### src/rtl/led_pkg.sv
// Shared types and constants for the LED event scheduler.
package led_pkg;

  localparam int unsigned TCNT_W   = 16;
  localparam int unsigned TCNT_MAX = 65535;
  localparam int unsigned N_EV     = 3;
  localparam int unsigned N_LED    = 3;
  localparam int unsigned N_COL    = 3;

  // Colour bit positions inside one LED's RGB drive vector
  localparam int unsigned COL_R = 0;
  localparam int unsigned COL_G = 1;
  localparam int unsigned COL_B = 2;

  // Sequencer states
  typedef logic [1:0] state_t;
  localparam state_t ST_IDLE = 2'd0;
  localparam state_t ST_SHOW = 2'd1;
  localparam state_t ST_GAP  = 2'd2;
  localparam state_t ST_DONE = 2'd3;

  // Event type codes double as pending-slot indices
  typedef enum logic [1:0] {
    EV_PICK  = 2'd0,
    EV_DROP  = 2'd1,
    EV_FAULT = 2'd2
  } ev_t;

  // Unit codes map one-to-one onto LED1..LED3
  typedef logic [1:0] unit_t;
  localparam unit_t UNIT_EU   = 2'd0;
  localparam unit_t UNIT_CU   = 2'd1;
  localparam unit_t UNIT_RU   = 2'd2;
  localparam unit_t UNIT_NONE = 2'd3;

  // One pending slot per event type
  typedef struct packed {
    logic  valid;
    unit_t unit;
  } pend_t;

  // RGB mask for an event type: fault=blue, drop=green, pick=red
  function automatic logic [N_COL-1:0] ev_colour(input ev_t ev);
    logic [N_COL-1:0] c;
    c = '0;
    case (ev)
      EV_FAULT: c[COL_B] = 1'b1;
      EV_DROP:  c[COL_G] = 1'b1;
      default:  c[COL_R] = 1'b1;
    endcase
    return c;
  endfunction

endpackage

### src/rtl/led_tick_gen.sv
// Free-running prescaler: one-cycle tick every TICK_DIV clocks.
module led_tick_gen
  import led_pkg::*;
#(
  parameter int unsigned TICK_DIV = 3125
) (
  input  logic clk,
  input  logic rst_n,
  output logic tick
);

  logic [TCNT_W-1:0] cnt_q;
  logic              wrap;

  assign wrap = (cnt_q == TCNT_W'(TICK_DIV - 1));

  // Count 0..TICK_DIV-1 and flag the wrap with a registered pulse
  always_ff @(posedge clk or negedge rst_n) begin
    if (!rst_n) begin
      cnt_q <= '0;
      tick  <= 1'b0;
    end else if (wrap) begin
      cnt_q <= '0;
      tick  <= 1'b1;
    end else begin
      cnt_q <= cnt_q + TCNT_W'(1);
      tick  <= 1'b0;
    end
  end

endmodule

### src/rtl/led_event_scheduler.sv
// Queues pick/drop/fault/run-complete events and sequences them onto three RGB LEDs.
module led_event_scheduler
  import led_pkg::*;
#(
  parameter int unsigned TICK_DIV = 3125,
  parameter int unsigned HOLD_MS  = 1000,
  parameter int unsigned GAP_MS   = 100,
  parameter int unsigned BLINK_MS = 500
) (
  input  logic       clk_3125KHz,
  input  logic       rst_n,
  input  logic [1:0] unit_sel,
  input  logic       block_picked,
  input  logic       object_drop,
  input  logic       fault_detect,
  input  logic       run_complete,
  output logic       led1_R1,
  output logic       led1_G1,
  output logic       led1_B1,
  output logic       led2_R2,
  output logic       led2_G2,
  output logic       led2_B2,
  output logic       led3_R3,
  output logic       led3_G3,
  output logic       led3_B3,
  output logic       busy,
  output logic       ev_start,
  output logic       overrun
);

  // Tick counter is 16 bits, so every timing parameter must fit
  if (TICK_DIV < 1 || TICK_DIV > TCNT_MAX || HOLD_MS < 1 || HOLD_MS > TCNT_MAX ||
      GAP_MS < 1 || GAP_MS > TCNT_MAX || BLINK_MS < 1 || BLINK_MS > TCNT_MAX) begin : g_bad_param
    $error("led_event_scheduler: timing parameters must be in 1..65535");
  end

  state_t                       state_q, state_d;
  pend_t     [N_EV-1:0]         pend_q, pend_d;
  logic                         done_q, done_d;
  ev_t                          cur_ev_q, cur_ev_d;
  unit_t                        cur_unit_q, cur_unit_d;
  logic      [TCNT_W-1:0]       tcnt_q, tcnt_d, tcnt_inc;
  logic                         blink_q, blink_d;
  logic                         overrun_d;
  logic                         busy_d, ev_start_d;
  logic      [N_LED-1:0][N_COL-1:0] leds_q, leds_d;

  logic                         tick;
  logic                         grant;
  logic                         any_pend;
  ev_t                          gnt_ev;
  logic      [N_EV-1:0]         ev_pulse;
  logic      [N_COL-1:0]        colour;

  led_tick_gen #(
    .TICK_DIV (TICK_DIV)
  ) u_tick (
    .clk   (clk_3125KHz),
    .rst_n (rst_n),
    .tick  (tick)
  );

  assign ev_pulse = {fault_detect, object_drop, block_picked};
  assign tcnt_inc = tcnt_q + TCNT_W'(1);
  assign any_pend = pend_q[EV_FAULT].valid | pend_q[EV_DROP].valid | pend_q[EV_PICK].valid;

  // Highest-priority pending event (fault > drop > pick)
  always_comb begin
    gnt_ev = EV_PICK;
    if (pend_q[EV_FAULT].valid)     gnt_ev = EV_FAULT;
    else if (pend_q[EV_DROP].valid) gnt_ev = EV_DROP;
  end

  // Sequencer next state, pending bookkeeping and registered-output decode
  always_comb begin
    state_d    = state_q;
    pend_d     = pend_q;
    done_d     = done_q;
    cur_ev_d   = cur_ev_q;
    cur_unit_d = cur_unit_q;
    tcnt_d     = tcnt_q;
    blink_d    = blink_q;
    overrun_d  = overrun;
    grant      = 1'b0;
    leds_d     = '0;
    colour     = '0;

    case (state_q)
      ST_IDLE: begin
        if (done_q) begin
          state_d = ST_DONE;
          tcnt_d  = '0;
          blink_d = 1'b1;
        end else if (any_pend) begin
          grant = 1'b1;
        end
      end
      ST_SHOW: begin
        if (tick) begin
          if (tcnt_inc == TCNT_W'(HOLD_MS)) begin
            state_d = ST_GAP;
            tcnt_d  = '0;
          end else begin
            tcnt_d = tcnt_inc;
          end
        end
      end
      ST_GAP: begin
        if (tick) begin
          if (tcnt_inc == TCNT_W'(GAP_MS)) begin
            tcnt_d = '0;
            if (done_q) begin
              state_d = ST_DONE;
              blink_d = 1'b1;
            end else if (any_pend) begin
              grant = 1'b1;
            end else begin
              state_d = ST_IDLE;
            end
          end else begin
            tcnt_d = tcnt_inc;
          end
        end
      end
      default: begin
        if (tick) begin
          if (tcnt_inc == TCNT_W'(BLINK_MS)) begin
            blink_d = ~blink_q;
            tcnt_d  = '0;
          end else begin
            tcnt_d = tcnt_inc;
          end
        end
      end
    endcase

    // Grant: move the winner from its pending slot into the display latch
    if (grant) begin
      state_d                = ST_SHOW;
      tcnt_d                 = '0;
      cur_ev_d               = gnt_ev;
      cur_unit_d             = pend_q[gnt_ev].unit;
      pend_d[gnt_ev].valid   = 1'b0;
    end

    // Event capture; a new pulse beats a same-cycle grant-clear
    if (state_q != ST_DONE) begin
      if (run_complete) done_d = 1'b1;
      for (int t = 0; t < N_EV; t++) begin
        if (ev_pulse[t] && (unit_sel != UNIT_NONE)) begin
          if (pend_q[t].valid && !(grant && (int'(gnt_ev) == t))) overrun_d = 1'b1;
          pend_d[t].valid = 1'b1;
          pend_d[t].unit  = unit_sel;
        end
      end
    end

    // LED drive for the state being entered
    if (state_d == ST_SHOW) begin
      colour = ev_colour(cur_ev_d);
      case (cur_unit_d)
        UNIT_EU: leds_d[0] = colour;
        UNIT_CU: leds_d[1] = colour;
        UNIT_RU: leds_d[2] = colour;
        default: ;
      endcase
    end else if (state_d == ST_DONE) begin
      for (int u = 0; u < N_LED; u++) leds_d[u][COL_G] = blink_d;
    end

    busy_d     = (state_d == ST_SHOW) || (state_d == ST_GAP);
    ev_start_d = grant;
  end

  // State and output registers
  always_ff @(posedge clk_3125KHz or negedge rst_n) begin
    if (!rst_n) begin
      state_q    <= ST_IDLE;
      pend_q     <= '0;
      done_q     <= 1'b0;
      cur_ev_q   <= EV_PICK;
      cur_unit_q <= UNIT_EU;
      tcnt_q     <= '0;
      blink_q    <= 1'b0;
      leds_q     <= '0;
      busy       <= 1'b0;
      ev_start   <= 1'b0;
      overrun    <= 1'b0;
    end else begin
      state_q    <= state_d;
      pend_q     <= pend_d;
      done_q     <= done_d;
      cur_ev_q   <= cur_ev_d;
      cur_unit_q <= cur_unit_d;
      tcnt_q     <= tcnt_d;
      blink_q    <= blink_d;
      leds_q     <= leds_d;
      busy       <= busy_d;
      ev_start   <= ev_start_d;
      overrun    <= overrun_d;
    end
  end

  assign led1_R1 = leds_q[0][COL_R];
  assign led1_G1 = leds_q[0][COL_G];
  assign led1_B1 = leds_q[0][COL_B];
  assign led2_R2 = leds_q[1][COL_R];
  assign led2_G2 = leds_q[1][COL_G];
  assign led2_B2 = leds_q[1][COL_B];
  assign led3_R3 = leds_q[2][COL_R];
  assign led3_G3 = leds_q[2][COL_G];
  assign led3_B3 = leds_q[2][COL_B];

endmodule

### config.mk
export PLATFORM = ihp-sg13g2
export DESIGN_NAME = led_event_scheduler
export DESIGN_NICKNAME = d
export VERILOG_FILES = /design/src/rtl/led_pkg.sv /design/src/rtl/led_tick_gen.sv /design/src/rtl/led_event_scheduler.sv
export SDC_FILE = /design/constraint.sdc
export NUM_CORES = 1
export LEC_CHECK = 0
export BUFFER_PORTS_ARGS = -buffer_cell sg13g2_buf_2
export CAP_MARGIN = 25
export CORE_MARGIN = 20
export CORE_UTILIZATION = 61
export CTS_BUF_LIST = sg13g2_buf_8
export CTS_CLUSTER_SIZE = 4
export DETAILED_ROUTE_END_ITERATION = 12
export PLACE_DENSITY = 0.82
export SKIP_CTS_REPAIR_TIMING = 1
export SLEW_MARGIN = 20
export SYNTH_ARGS = -nofsm -noshare
export SYNTH_HDL_FRONTEND = slang
export SYNTH_SLANG_ARGS = --single-unit
export TNS_END_PERCENT = 100
### constraint.sdc
create_clock -name clk_3125KHz -period 1.5 [get_ports clk_3125KHz]
set_input_delay 0.3 -clock clk_3125KHz [delete_from_list [all_inputs] [get_ports clk_3125KHz]]
set_output_delay 0.3 -clock clk_3125KHz [all_outputs]
set_load 0.02 [all_outputs]
# --- After elaboration in Yosys (flattened, before gate mapping) ---
# Cells that the tools add are included.
totals:
  reg_bits: 62
  inputBits: 8
  out_inout_bits: 12
  elab_cells: 133
op_classes:
  addsub: 2
  n_lt_le_gt_ge: 2
  eq_ne: 20
  muxes: 65
  bitwise_logic: 3
  n_reduce_logical: 21
op_table:
  columns: ["operator", "n"]
  rows:
  - ["16-bit 2-to-1 mux", 9]
  - ["16-bit one-hot mux with 3 select lines", 1]
  - ["16-bit by 1-bit adder with 16-bit output (second input constant)", 2]
  - ["2-bit 2-to-1 mux", 14]
  - ["1-bit 2-to-1 mux", 26]
  - ["3-bit 2-to-1 mux", 7]
  - ["9-bit 2-to-1 mux", 2]
  - ["16-bit by 10-bit == test with 1-bit output (second input constant)", 1]
  - ["16-bit by 12-bit == test with 1-bit output (second input constant)", 1]
  - ["16-bit by 7-bit == test with 1-bit output (second input constant)", 1]
  - ["16-bit by 9-bit == test with 1-bit output (second input constant)", 1]
  - ["2-bit == test (second input constant)", 7]
  - ["1-bit logical AND", 10]
  - ["9-bit bitwise mux", 1]
  - ["2-bit by 1-bit == test with 1-bit output (second input constant)", 4]
  - ["3-bit binary-select mux with 2-bit select", 1]
  - ["3-bit demux with 2-bit select", 1]
  - ["2-bit logical NOT", 3]
  - ["3-bit by 2-bit != test with 1-bit output (second input constant)", 2]
  - ["2-bit one-hot mux with 3 select lines", 1]
  - ["2-bit != test (second input constant)", 2]
  - ["4-bit AND reduction", 1]
  - ["1-bit logical NOT", 3]
  - ["2-bit by 3-bit less-than comparator with 1-bit output (second input constant)", 1]
  - ["10 further kinds", 11]

# --- Depth between registers and ports, before layout ---
# Gate-level depths: netlist of the first run.
depth:
  ltp_word: 16
  mapped_depth: 8
  mapped_depth_nobuf: 6

# --- Modules after synthesis ---
# From an unflattened synthesis of the first run, not the netlist that was laid out.
hier_totals:
  cells_unflattened: 343
  hier_area_um2: 5865.6
by_module_without_submodules:
  columns: ["mod", "instances", "cells_each", "area_per_inst_um2", "seq_area_each_um2"]
  rows:
  - ["led_event_scheduler", 1, 278, 4504.8, 2204.5]
  - ["led_tick_gen", 1, 65, 1360.8, 832.8]

# --- Worst setup path before layout of the first run ---
# OpenSTA, ideal clock, no wires.
synth_timing:
  kind: "reg2reg"
  startpoint: "register tcnt_q[3]"
  endpoint: "register leds_q, in the netlist led3_R3"
  setup_ps: 125
  arrival_time_ps: 1203
  required_ps: 1375
  path_slack_ps: 172
  stages_incl_launch_ff: 8
  n_path_buf: 1
  period_less_slack_ps: 1328
  cell_sequence: "dfrbpq_1 -> nor4_2 -> nand4_1 -> o21ai_1 -> buf_4 -> nand2_2 -> a22oi_1 -> nor2b_1"
synth_lines:
  columns: ["item", "line", "source"]
  rows:
  - ["start: declaration", "led_event_scheduler.sv:42", "logic [TCNT_W-1:0] tcnt_q, tcnt_d, tcnt_inc;"]
  - ["start signal: assignment", "led_event_scheduler.sv:195", "tcnt_q <= tcnt_d;"]
  - ["end signal: assignment", "led_event_scheduler.sv:197", "leds_q <= leds_d;"]
  - ["end: declaration", "led_event_scheduler.sv:46", "logic [N_LED-1:0][N_COL-1:0] leds_q, leds_d;"]

# --- Worst setup path after layout of the first run ---
layout_timing:
  startpoint: "register u_tick.cnt_q[0]"
  endpoint: "register u_tick.cnt_q[15]"
layout_between:
  elab_chain_cells: 2
  word_cells_on_any_way: 3
  classes_between: "1 x add/sub; 1 x eq/ne; 1 x mux"
layout_rtl:
  columns: ["item", "line", "source"]
  rows:
  - ["start: declaration", "led_tick_gen.sv:12", "logic [TCNT_W-1:0] cnt_q;"]
  - ["start signal: assignment", "led_tick_gen.sv:26", "cnt_q <= cnt_q + TCNT_W'(1);"]
  - ["16-bit by 1-bit adder with 16-bit output / 16-bit by 12-bit == test with 1-bit output (equally long branches)", "led_tick_gen.sv:26, led_tick_gen.sv:15", null]
  - ["16-bit 2-to-1 mux (*)", "led_tick_gen.sv:22", "end else if (wrap) begin"]
# Every way passes the cells marked *; elsewhere a longest branch is shown, timed or not.
# A chain may end at the register's enable or synchronous reset.

==> flow_summary.toml, run 1 <==
[run_status]
status = "finished with violations"
violations = "max-fanout violations"

[timing]
min_period_ns = 1.42
post-route-period-util_pct = 94.7
tightest_slew_ns = 0.313
setup_viol = 0
final.setup.tns_ns = 0
drv_fanout = 1
grt_setup_unrepaired = "false"
timing.hold.ws_ns = 0.266
relSlewSlack_pct = 87.5
finalHoldViolations = 0
drv_slew = 0
skew_ns = 0.00462
max_freq_mhz = 704

[clocking]
clkTransAtPathRegs_ns = 0.03
clk_path_buf_depth = 2
cts-buffers-inserted = 17
clk_latency_ns = 0.22
tritoncts = "done"
cts_root_buf = "buf_8"
cts_max_level = 4
clock_sinks = 62

[setup_path]
path_buf_inv = 0
cp_slowest_cell = "dfrbpq_1"
critPathMaxStageDelay_ns = 0.24
cp_cell_sequence = "and4_1, and3_2, and4_1, and3_2, nand4_1, xnor2_1"
r2r_setup_slack_ns = 0.08
r2r_start = "u_tick.cnt_q[0]$_DFF_PN0_"
critPathKind = "register to register"
crit_family = "simple AND/OR/NAND/NOR gates"
worst-endpoint-required_ns = 1.60
end_kind = "register"
cp.arrival_ns = 1.52
reg2reg_depth = 6
worstReg2RegEnd = "u_tick.cnt_q[15]$_DFF_PN0_"
critPathLaunchType = "register"
critPathMaxFanout = 6

[run]
cap_violations = 0

[global_route]
grt.overflow.total = 0
antenna_found_initial = 0
grt_pass1_wl_mm = 15.6
track_usage_pct = 7.52
grt_pass1_vias = 2578
grt_start_max_net_pins = 17

[pwr]
ir_worst_vdd_mv = 5.26
leakage_nw = 183
p_per_area_mw_per_mm2 = 554

[detailed_routing]
drcViolationCount = 0
wl_per_cell_um = 23.5
vias_per_cell = 6.51
drt_pass1_iterations = 4
ant_nets = 0
wirelength_mm = 9.38
drt_iter0_drc = 168
vias = 2598

[yosys]
dominantRegCellSynth = "dfrbpq_1"
synth_cells = 334
syn_avg_cell_area_um2 = 17.0
netlist_area_mm2 = 0.00567
synth_top_area_cell = "dfrbpq_1"
ys_ff_latch = 62
yosysWarningCount = 1
netlist.area_leader.share_pct = 53.6
synthTopCellsByArea = "dfrbpq_1 (54%), o21ai_1 (5.8%), nand2_1 (4.2%)"
synthDistinctLibCells = 32
yosysSeqAreaShare_pct = 53.6
syn_nets = 342

[die]
well_tap_count = 0
dieArea_mm2 = 0.0186
ios = 20
die_h_um = 136
core_area_mm2 = 0.00871
initial_core_util_pct = 65.1
fp.dieW_um = 136
rows = 24

[hold_path]
min_from = "run_complete"
hold_path_class = "input port to register"
min_path_cells = 2
min_delay_worst_endpoint = "done_q$_DFFE_PN0P_"

[final_layout]
areaGrowthSynthToFinish_pct = 14.1
finalNetCount = 407
layoutNonFillerInstCount = 399
antenna_cells = 0
drive_above_1_share_pct = 13.0
final_util_pct = 74.2

[place]
portBuffers = 19
dp_hpwl_mm = 7.00
post-place-cells = 378
gp_congestion = 0.488
Yosys cell counts, types with 9 or more instances:
| cell type | number |
|---|---|
| o21ai_1 | 36 |
| nor2_1 | 30 |
| a21oi_1 | 16 |
| buf_1 | 9 |
| dfrbpq_1 | 62 |
| a21o_1 | 10 |
| inv_1 | 10 |
| nor2b_1 | 16 |
| nand3_1 | 17 |
| xnor2_1 | 9 |
| nand2_1 | 33 |
| nor3_1 | 10 |
cell families (layout without fill, tap and decap cells):
| family | after synthesis | after routing | synth area share (%) |
|---|---|---|---|
| compound gates | 71 | 71 | 12.4 |
| xor+xnor | 16 | 16 | 4.10 |
| buf+inv | 21 | 86 | 2.53 |
| flops | 62 | 62 | 53.6 |
| mux | 6 | 6 | 1.92 |
| simple gates | 158 | 158 | 25.5 |
worst max-delay path by stage:
stage	start	end	slack, ns	cells past startpoint
after global placement	u_tick.cnt_q[0]$_DFF_PN0_	u_tick.cnt_q[15]$_DFF_PN0_	0.11	6
after floorplan	tcnt_q[3]$_DFFE_PN0P_	led3_R3$_DFF_PN0_	0.17	7
after CTS	u_tick.cnt_q[0]$_DFF_PN0_	u_tick.cnt_q[15]$_DFF_PN0_	0.02	6
after detailed placement	u_tick.cnt_q[0]$_DFF_PN0_	u_tick.cnt_q[15]$_DFF_PN0_	0.06	6
final	u_tick.cnt_q[0]$_DFF_PN0_	u_tick.cnt_q[15]$_DFF_PN0_	0.08	6
after global routing	u_tick.cnt_q[0]$_DFF_PN0_	u_tick.cnt_q[15]$_DFF_PN0_	0.003	6
power by group:
part,switching [mW],internal [mW]
registers,0.00849,2.22
logic,0.0507,0.0359
clock network,0.436,0.825
total,0.495,3.09
cells in the final DEF, fill, tap and decap left out, types with 2 or more instances in the layout:
| cell type | count |
|---|---|
| a22oi_1 | 8 |
| nor2b_1 | 16 |
| nand3_1 | 17 |
| or3_1 | 3 |
| nand2_1 | 33 |
| xor2_1 | 7 |
| buf_1 | 31 |
| or2_1 | 3 |
| mux2_1 | 6 |
| a21oi_1 | 16 |
| nor3_1 | 10 |
| inv_1 | 12 |
| and4_1 | 6 |
| a21o_1 | 10 |
| nand4_1 | 7 |
| or4_1 | 2 |
| nand2b_1 | 7 |
| xnor2_1 | 9 |
| and2_1 | 7 |
| buf_8 | 17 |
| buf_2 | 26 |
| nor4_2 | 2 |
| dfrbpq_1 | 61 |
| and3_2 | 2 |
| o21ai_1 | 36 |
| nor2_1 | 30 |
| nand3b_1 | 2 |
| nor4_1 | 7 |
sequential cells by signal (all words and copies together) (netlist names), 2 cells and up:
signal and cells:
pend_q 9, cur_ev_q 2, tcnt_q 16, state_q 2, u_tick.cnt_q 16, cur_unit_q 2
through the flow:
| stage | setup slack [ns] | power, mW | instance area (um2) |
|---|---|---|---|
| floorplan | 0.172 | 2.29 | 5670 |
| global placement | 0.111 | 2.33 | 6020 |
| detailed placement | 0.0647 | 2.34 | 6020 |
| CTS | 0.0246 | 3.60 | 6430 |
| global route | 0.00304 | 3.68 | 6460 |
| finish | 0.0792 | 3.58 | 6460 |
layer usage:
layer   wire length, um  track usage [%]  part of all wire [%]  up-vias
Metal3             3900             11.6                    42       84
Metal4              393                0                   4.2        0
Metal2             5090             19.4                    54     1159
Metal5                0                0                     0        -
Metal1                -                -                     -     1355
worst register-to-register path, stage delays in order (launching register included):
cell      delay (ns)
dfrbpq_1        0.24
and4_1          0.19
and3_2          0.19
and4_1          0.21
and3_2          0.19
nand4_1         0.15
xnor2_1         0.12
cell type report:
type | count | area, um2
Sequential cell | 62 | 3040
Multi-Input combinational cell | 251 | 2500
Fill cell | 368 | 2240
Timing Repair Buffer | 57 | 461
Clock buffer | 17 | 401
Inverter | 10 | 54.4
Clock inverter | 2 | 10.9
Note: power is estimated with default switching activity, not from simulation.
==> inputs of run 2 (changes only) <==
CORE_UTILIZATION = 60   (was 61)
CTS_BUF_LIST = default   (was sg13g2_buf_8)
PLACE_DENSITY = 0.81   (was 0.82)
==> run 2 against run 1 <==
Net effect:
- the run still ends with max-fanout violations unresolved
- sequential cell count stayed put
- worst hold slack worse by 0.11 ns
- power is 0.46% lower
- via count is 0.19% lower
- fmax is 2.6% lower
- clock skew hardly changed
- combinational power hardly changed
==> flow_summary.toml, run 2 (synthesis gave the netlist of run 1 again) <==
[detailed_routing]
vias_per_cell = 6.53
drt_iter0_drc = 174
wl_per_cell_um = 22.4
drcViolationCount = 0
ant_nets = 0
drt_pass1_iterations = 4
wl_metal3_mm = 3.76
wl_metal4_um = 332
vias = 2593
wl_metal2_mm = 4.80
wirelength_mm = 8.90

[setup_path]
r2r_start = "tcnt_q[14]$_DFFE_PN0P_"
critPathMaxFanout = 6
critPathKind = "register to register"
critPathLaunchType = "register"
r2r_setup_slack_ns = 0.04
cp.arrival_ns = 1.67
end_kind = "register"
reg2reg_depth = 7
worstReg2RegEnd = "tcnt_q[8]$_DFFE_PN0P_"
worst-endpoint-required_ns = 1.71

[timing]
drv_slew = 0
post-route-period-util_pct = 97.3
drv_fanout = 1
skew_ns = 0.00457
max_freq_mhz = 685
final.setup.tns_ns = 0
setup_viol = 0
setup_ws_ns = 0.0412
relSlewSlack_pct = 89.3
min_period_ns = 1.46
tightest_slew_ns = 0.268
finalHoldViolations = 0

[run_status]
violations = "max-fanout violations"
status = "finished with violations"

[final_layout]
regArea_mm2 = 0.00304
layout_common_cells = "dfrbpq_1 (61), o21ai_1 (36), nand2_1 (33)"
antenna_cells = 0
drive_above_1_share_pct = 13.4
top_regs = "tcnt_q: 16 flops, u_tick.cnt_q: 16 flops, pend_q: 9 flops"
finalNetCount = 405
multi_input_area_mm2 = 0.00252
layoutNonFillerInstCount = 397
final_common_cell = "dfrbpq_1"
areaGrowthSynthToFinish_pct = 14.2
fillers = 402

[global_route]
grt.overflow.total = 0
grt_pass1_vias = 2552
grt_pass1_wl_mm = 14.6
grt_start_max_net_pins = 17
antenna_found_initial = 0
track_usage_pct = 6.67

[place]
dp_hpwl_mm = 6.56
gp_congestion = 0.489
portBuffers = 19
post-place-cells = 376
dp_slack_ns = 0.0477

[pwr]
ir_worst_vdd_mv = 6.92
leakage_nw = 210
p_per_area_mw_per_mm2 = 550
p_seq_share_pct = 62.6
power_frac_comb_pct = 2.4
swShare_pct = 14.0
power_switching_uw = 501
p_clk_share_pct = 35.0
p_int_mw = 3.06

[die]
fp.dieW_um = 137
die_h_um = 137
rows = 25
ios = 20
initial_core_util_pct = 61.9
core_area_mm2 = 0.00916
dieArea_mm2 = 0.0188
well_tap_count = 0

[clocking]
clock_sinks = 62
cts_max_level = 4
cts_root_buf = "buf_4"
cts-buffers-inserted = 17
tritoncts = "done"
clk_path_buf_depth = 2
clk_latency_ns = 0.33
clkTransAtPathRegs_ns = 0.03

[run]
cap_violations = 0

[hold_path]
min_from = "run_complete"
min_delay_worst_endpoint = "done_q$_DFFE_PN0P_"
min_path_cells = 2
hold_path_class = "input port to register"
run 2: changes by cell type in the layout (fill, tap and decap cells not counted):
cell    delta
nor4_1     -2
buf_2      -2
nor4_2     +2
buf_1      -1
buf_4      +1
run 2: layout make-up:
type | instances | area share (%)
clock inverter | 2 | 0.168
clock buffer | 17 | 6.05
sequential | 62 | 46.9
multi-input combinational | 251 | 38.9
inverter | 10 | 0.841
timing repair buffer | 55 | 7.09
run 2: through the flow:
| stage | hold slack [ns] | total power, mW | utilization, % | instance area [um2] |
|---|---|---|---|---|
| 2_1_floorplan | 0.261 | 2.29 | - | 5670 |
| 5_1_grt | 0.136 | 3.65 | 70.7 | 6480 |
| 3_3_place_gp | 0.279 | 2.33 | 65.7 | 6020 |
| 4_1_cts | 0.152 | 3.59 | 70.1 | 6420 |
| 6_report | 0.161 | 3.56 | 70.7 | 6480 |
| 3_5_place_dp | 0.292 | 2.34 | 65.7 | 6020 |
run 2: worst max path at each step:
| stage | startpoint | endpoint | slack, ns | cells after the start |
|---|---|---|---|---|
| 2_1_floorplan | tcnt_q[3]$_DFFE_PN0P_ | led3_R3$_DFF_PN0_ | 0.17 | 7 |
| 3_3_place_gp | u_tick.cnt_q[0]$_DFF_PN0_ | u_tick.cnt_q[15]$_DFF_PN0_ | 0.12 | 6 |
| 3_5_place_dp | u_tick.cnt_q[1]$_DFF_PN0_ | u_tick.cnt_q[15]$_DFF_PN0_ | 0.05 | 6 |
| 4_1_cts | u_tick.cnt_q[1]$_DFF_PN0_ | u_tick.cnt_q[15]$_DFF_PN0_ | 0.06 | 6 |
| 5_1_grt | tcnt_q[14]$_DFFE_PN0P_ | tcnt_q[8]$_DFFE_PN0P_ | -0.05 | 7 |
| 6_report | tcnt_q[14]$_DFFE_PN0P_ | tcnt_q[8]$_DFFE_PN0P_ | 0.04 | 7 |
run 2: power by group through the flow:
stage | clock (mW) | combinational (mW) | sequential, mW
5_1_grt | 1.33 | 0.0942 | 2.23
2_1_floorplan | 0 | 0.0378 | 2.25
3_3_place_gp | 0 | 0.0851 | 2.25
6_report | 1.25 | 0.0867 | 2.23
4_1_cts | 1.27 | 0.0869 | 2.23
3_5_place_dp | 0 | 0.0866 | 2.25
run 2: worst max-delay path, stage by stage, from the launching register on:
cell and delay, ns:
dfrbpq_1 0.20, nor4_2 0.21, nand4_1 0.23, buf_2 0.15, or3_2 0.19, a21oi_2 0.13, o21ai_1 0.10, a21o_1 0.12
run 2: metal layers:
metal	share of wire (%)	track usage, %	vias to the layer above
Metal5	0	0	-
Metal2	54	17.3	1172
Metal1	-	-	1351
Metal4	3.7	0.0739	0
Metal3	42	10.2	70
==> inputs of run 3 (changes only) <==
BUFFER_PORTS_ARGS = default   (was -buffer_cell sg13g2_buf_2)
CORE_UTILIZATION = 62   (was 60)
DONT_BUFFER_PORTS = 1   (was default)
SETUP_SLACK_MARGIN = 0.05   (was default)
==> run 3 against run 2 <==
Net effect:
- the flow still finishes with violations (max-fanout violations)
- fmax rose by 5.5%
- sequential share of layout area is 1.5 points higher
- global-route usage increased by 0.28 points
- critical path depth down 1
- wire length fell by 1.5%
- clock power is essentially flat
- sequential power is essentially flat
- clock skew rose by 0.00076 ns
- critical endpoint is now u_tick.cnt_q[15]$_DFF_PN0_
- highest routed layer unchanged
==> flow_summary.toml, run 3 (synthesis gave the netlist of run 1 again) <==
[setup_path]
critPathMaxStageDelay_ns = 0.23
r2r_setup_slack_ns = 0.12
critPathLaunch = "u_tick.cnt_q[1]$_DFF_PN0_"
cp_cell_sequence = "and4_1, and3_2, and4_1, and3_1, nand4_1, xnor2_1"
cp.arrival_ns = 1.58
r2r_start = "u_tick.cnt_q[1]$_DFF_PN0_"
worst-endpoint-required_ns = 1.70
critPathKind = "register to register"
end_kind = "register"
endpoint = "u_tick.cnt_q[15]$_DFF_PN0_"
crit_family = "simple AND/OR/NAND/NOR gates"
critPathLaunchType = "register"
reg2reg_depth = 6
path_buf_inv = 0
crit_cells = 6
worstReg2RegEnd = "u_tick.cnt_q[15]$_DFF_PN0_"
cp_slowest_cell = "dfrbpq_1"
critPathMaxFanout = 5
cp_common_cell = "and4_1"

[detailed_routing]
wl_per_cell_um = 23.2
vias_per_cell = 6.54
wirelength_mm = 8.76
drt_iter0_drc = 208
ant_nets = 0
vias = 2464
drt_pass1_iterations = 4
drcViolationCount = 0

[clocking]
clock_sinks = 62
cts_root_buf = "buf_4"
tritoncts = "done"
clkTransAtPathRegs_ns = 0.03
clk_path_buf_depth = 2
clk_latency_ns = 0.33
cts_max_level = 4
cts-buffers-inserted = 17

[timing]
setup_viol = 0
post-route-period-util_pct = 92.2
relSlewSlack_pct = 87.0
tightest_slew_ns = 0.325
skew_ns = 0.00534
min_period_ns = 1.38
drv_fanout = 1
timing.hold.ws_ns = 0.0724
drv_slew = 0
finalHoldViolations = 0
final.setup.tns_ns = 0
grt_setup_unrepaired = "true"
max_freq_mhz = 723
setup_ws_ns = 0.117

[final_layout]
top_regs = "tcnt_q: 16 flops, u_tick.cnt_q: 16 flops, pend_q: 9 flops"
layout_common_cells = "dfrbpq_1 (57), o21ai_1 (36), nand2_1 (32)"
drive_above_1_share_pct = 10.3
areaGrowthSynthToFinish_pct = 11.0
antenna_cells = 0
final_common_cell = "dfrbpq_1"
final_util_pct = 73.0
finalNetCount = 385

[place]
dp_slack_ns = 0.0621
dp_hpwl_mm = 6.15
portBuffers = 0
gp_congestion = 0.486

[pwr]
ir_worst_vdd_mv = 5.20
finalPower_mw = 3.53
p_seq_share_pct = 63.4
p_per_area_mw_per_mm2 = 561
leakage_nw = 188
p_int_mw = 3.05
power_frac_comb_pct = 1.2
swShare_pct = 13.5
power_switching_uw = 477
p_clk_share_pct = 35.4

[die]
initial_core_util_pct = 65.7
dieArea_mm2 = 0.0184
fp.dieW_um = 136
rows = 24
well_tap_count = 0
core_area_mm2 = 0.00862
ios = 20
die_h_um = 136

[global_route]
track_usage_pct = 6.95
antenna_found_initial = 0
grt_pass1_vias = 2398
grt_start_max_net_pins = 63
grt.overflow.total = 0
grt_pass1_wl_mm = 14.1

[hold_path]
hold_path_class = "input port to asynchronous set/reset pin"

[run_status]
violations = "max-fanout violations"
status = "finished with violations"

[run]
cap_violations = 0
==> run 3: changes by cell type in the layout (fill, tap and decap cells not counted), moves of 2 or more <==
cell	delta
buf_2	-20
nor2b_2	+2
nor2b_1	-2
dfrbpq_1	-4
dfrbpq_2	+4
==> run 3: final cells by class <==
class                      count  area (um2)
clock buffer                  17         392
clock inverter                 2        10.9
fill                         362        2330
inverter                      10        54.4
multi-input combinational    251        2530
sequential                    62        3050
timing repair buffer          35         261
==> run 3: worst reg2reg max path, delay by kind of cell, from the launching register on <==
kind | cells | stage delay (ns)
simple gates | 5 | 0.89
flops | 1 | 0.23
xor+xnor | 1 | 0.13
==> run 3: stage by stage <==
step / instances / area [um2]
3_5_place_dp: 346 / 5750
3_3_place_gp: 346 / 5750
6_report: 377 / 6290
4_1_cts: 365 / 6150
5_1_grt: 377 / 6290
2_1_floorplan: 334 / 5670
==> run 3: worst min-delay path by stage <==
stage	startpoint	to	slack [ns]	cells after the start
final	rst_n	pend_q[5]$_DFF_PN0_	0.07	0
after detailed placement	u_tick.cnt_q[15]$_DFF_PN0_	u_tick.cnt_q[15]$_DFF_PN0_	0.28	1
after global placement	u_tick.cnt_q[15]$_DFF_PN0_	u_tick.cnt_q[15]$_DFF_PN0_	0.28	1
after floorplan	u_tick.cnt_q[15]$_DFF_PN0_	u_tick.cnt_q[15]$_DFF_PN0_	0.26	1
after CTS	rst_n	pend_q[5]$_DFF_PN0_	0.08	0
after global routing	rst_n	overrun$_DFFE_PN0P_	0.06	0
==> run 3: metal layers <==
layer   global-route usage [%]  wire, um
Metal5                       0         0
Metal4                       0       187
Metal3                    11.1      3880
Metal2                    17.4      4690
==> run 3: power groups by stage <==
stage	combinational, mW	clock (mW)	sequential [mW]
CTS	0.0435	1.27	2.23
global placement	0.0424	0	2.25
finish	0.0436	1.25	2.24
detailed placement	0.0434	0	2.25
global route	0.0476	1.34	2.24
floorplan	0.0378	0	2.25
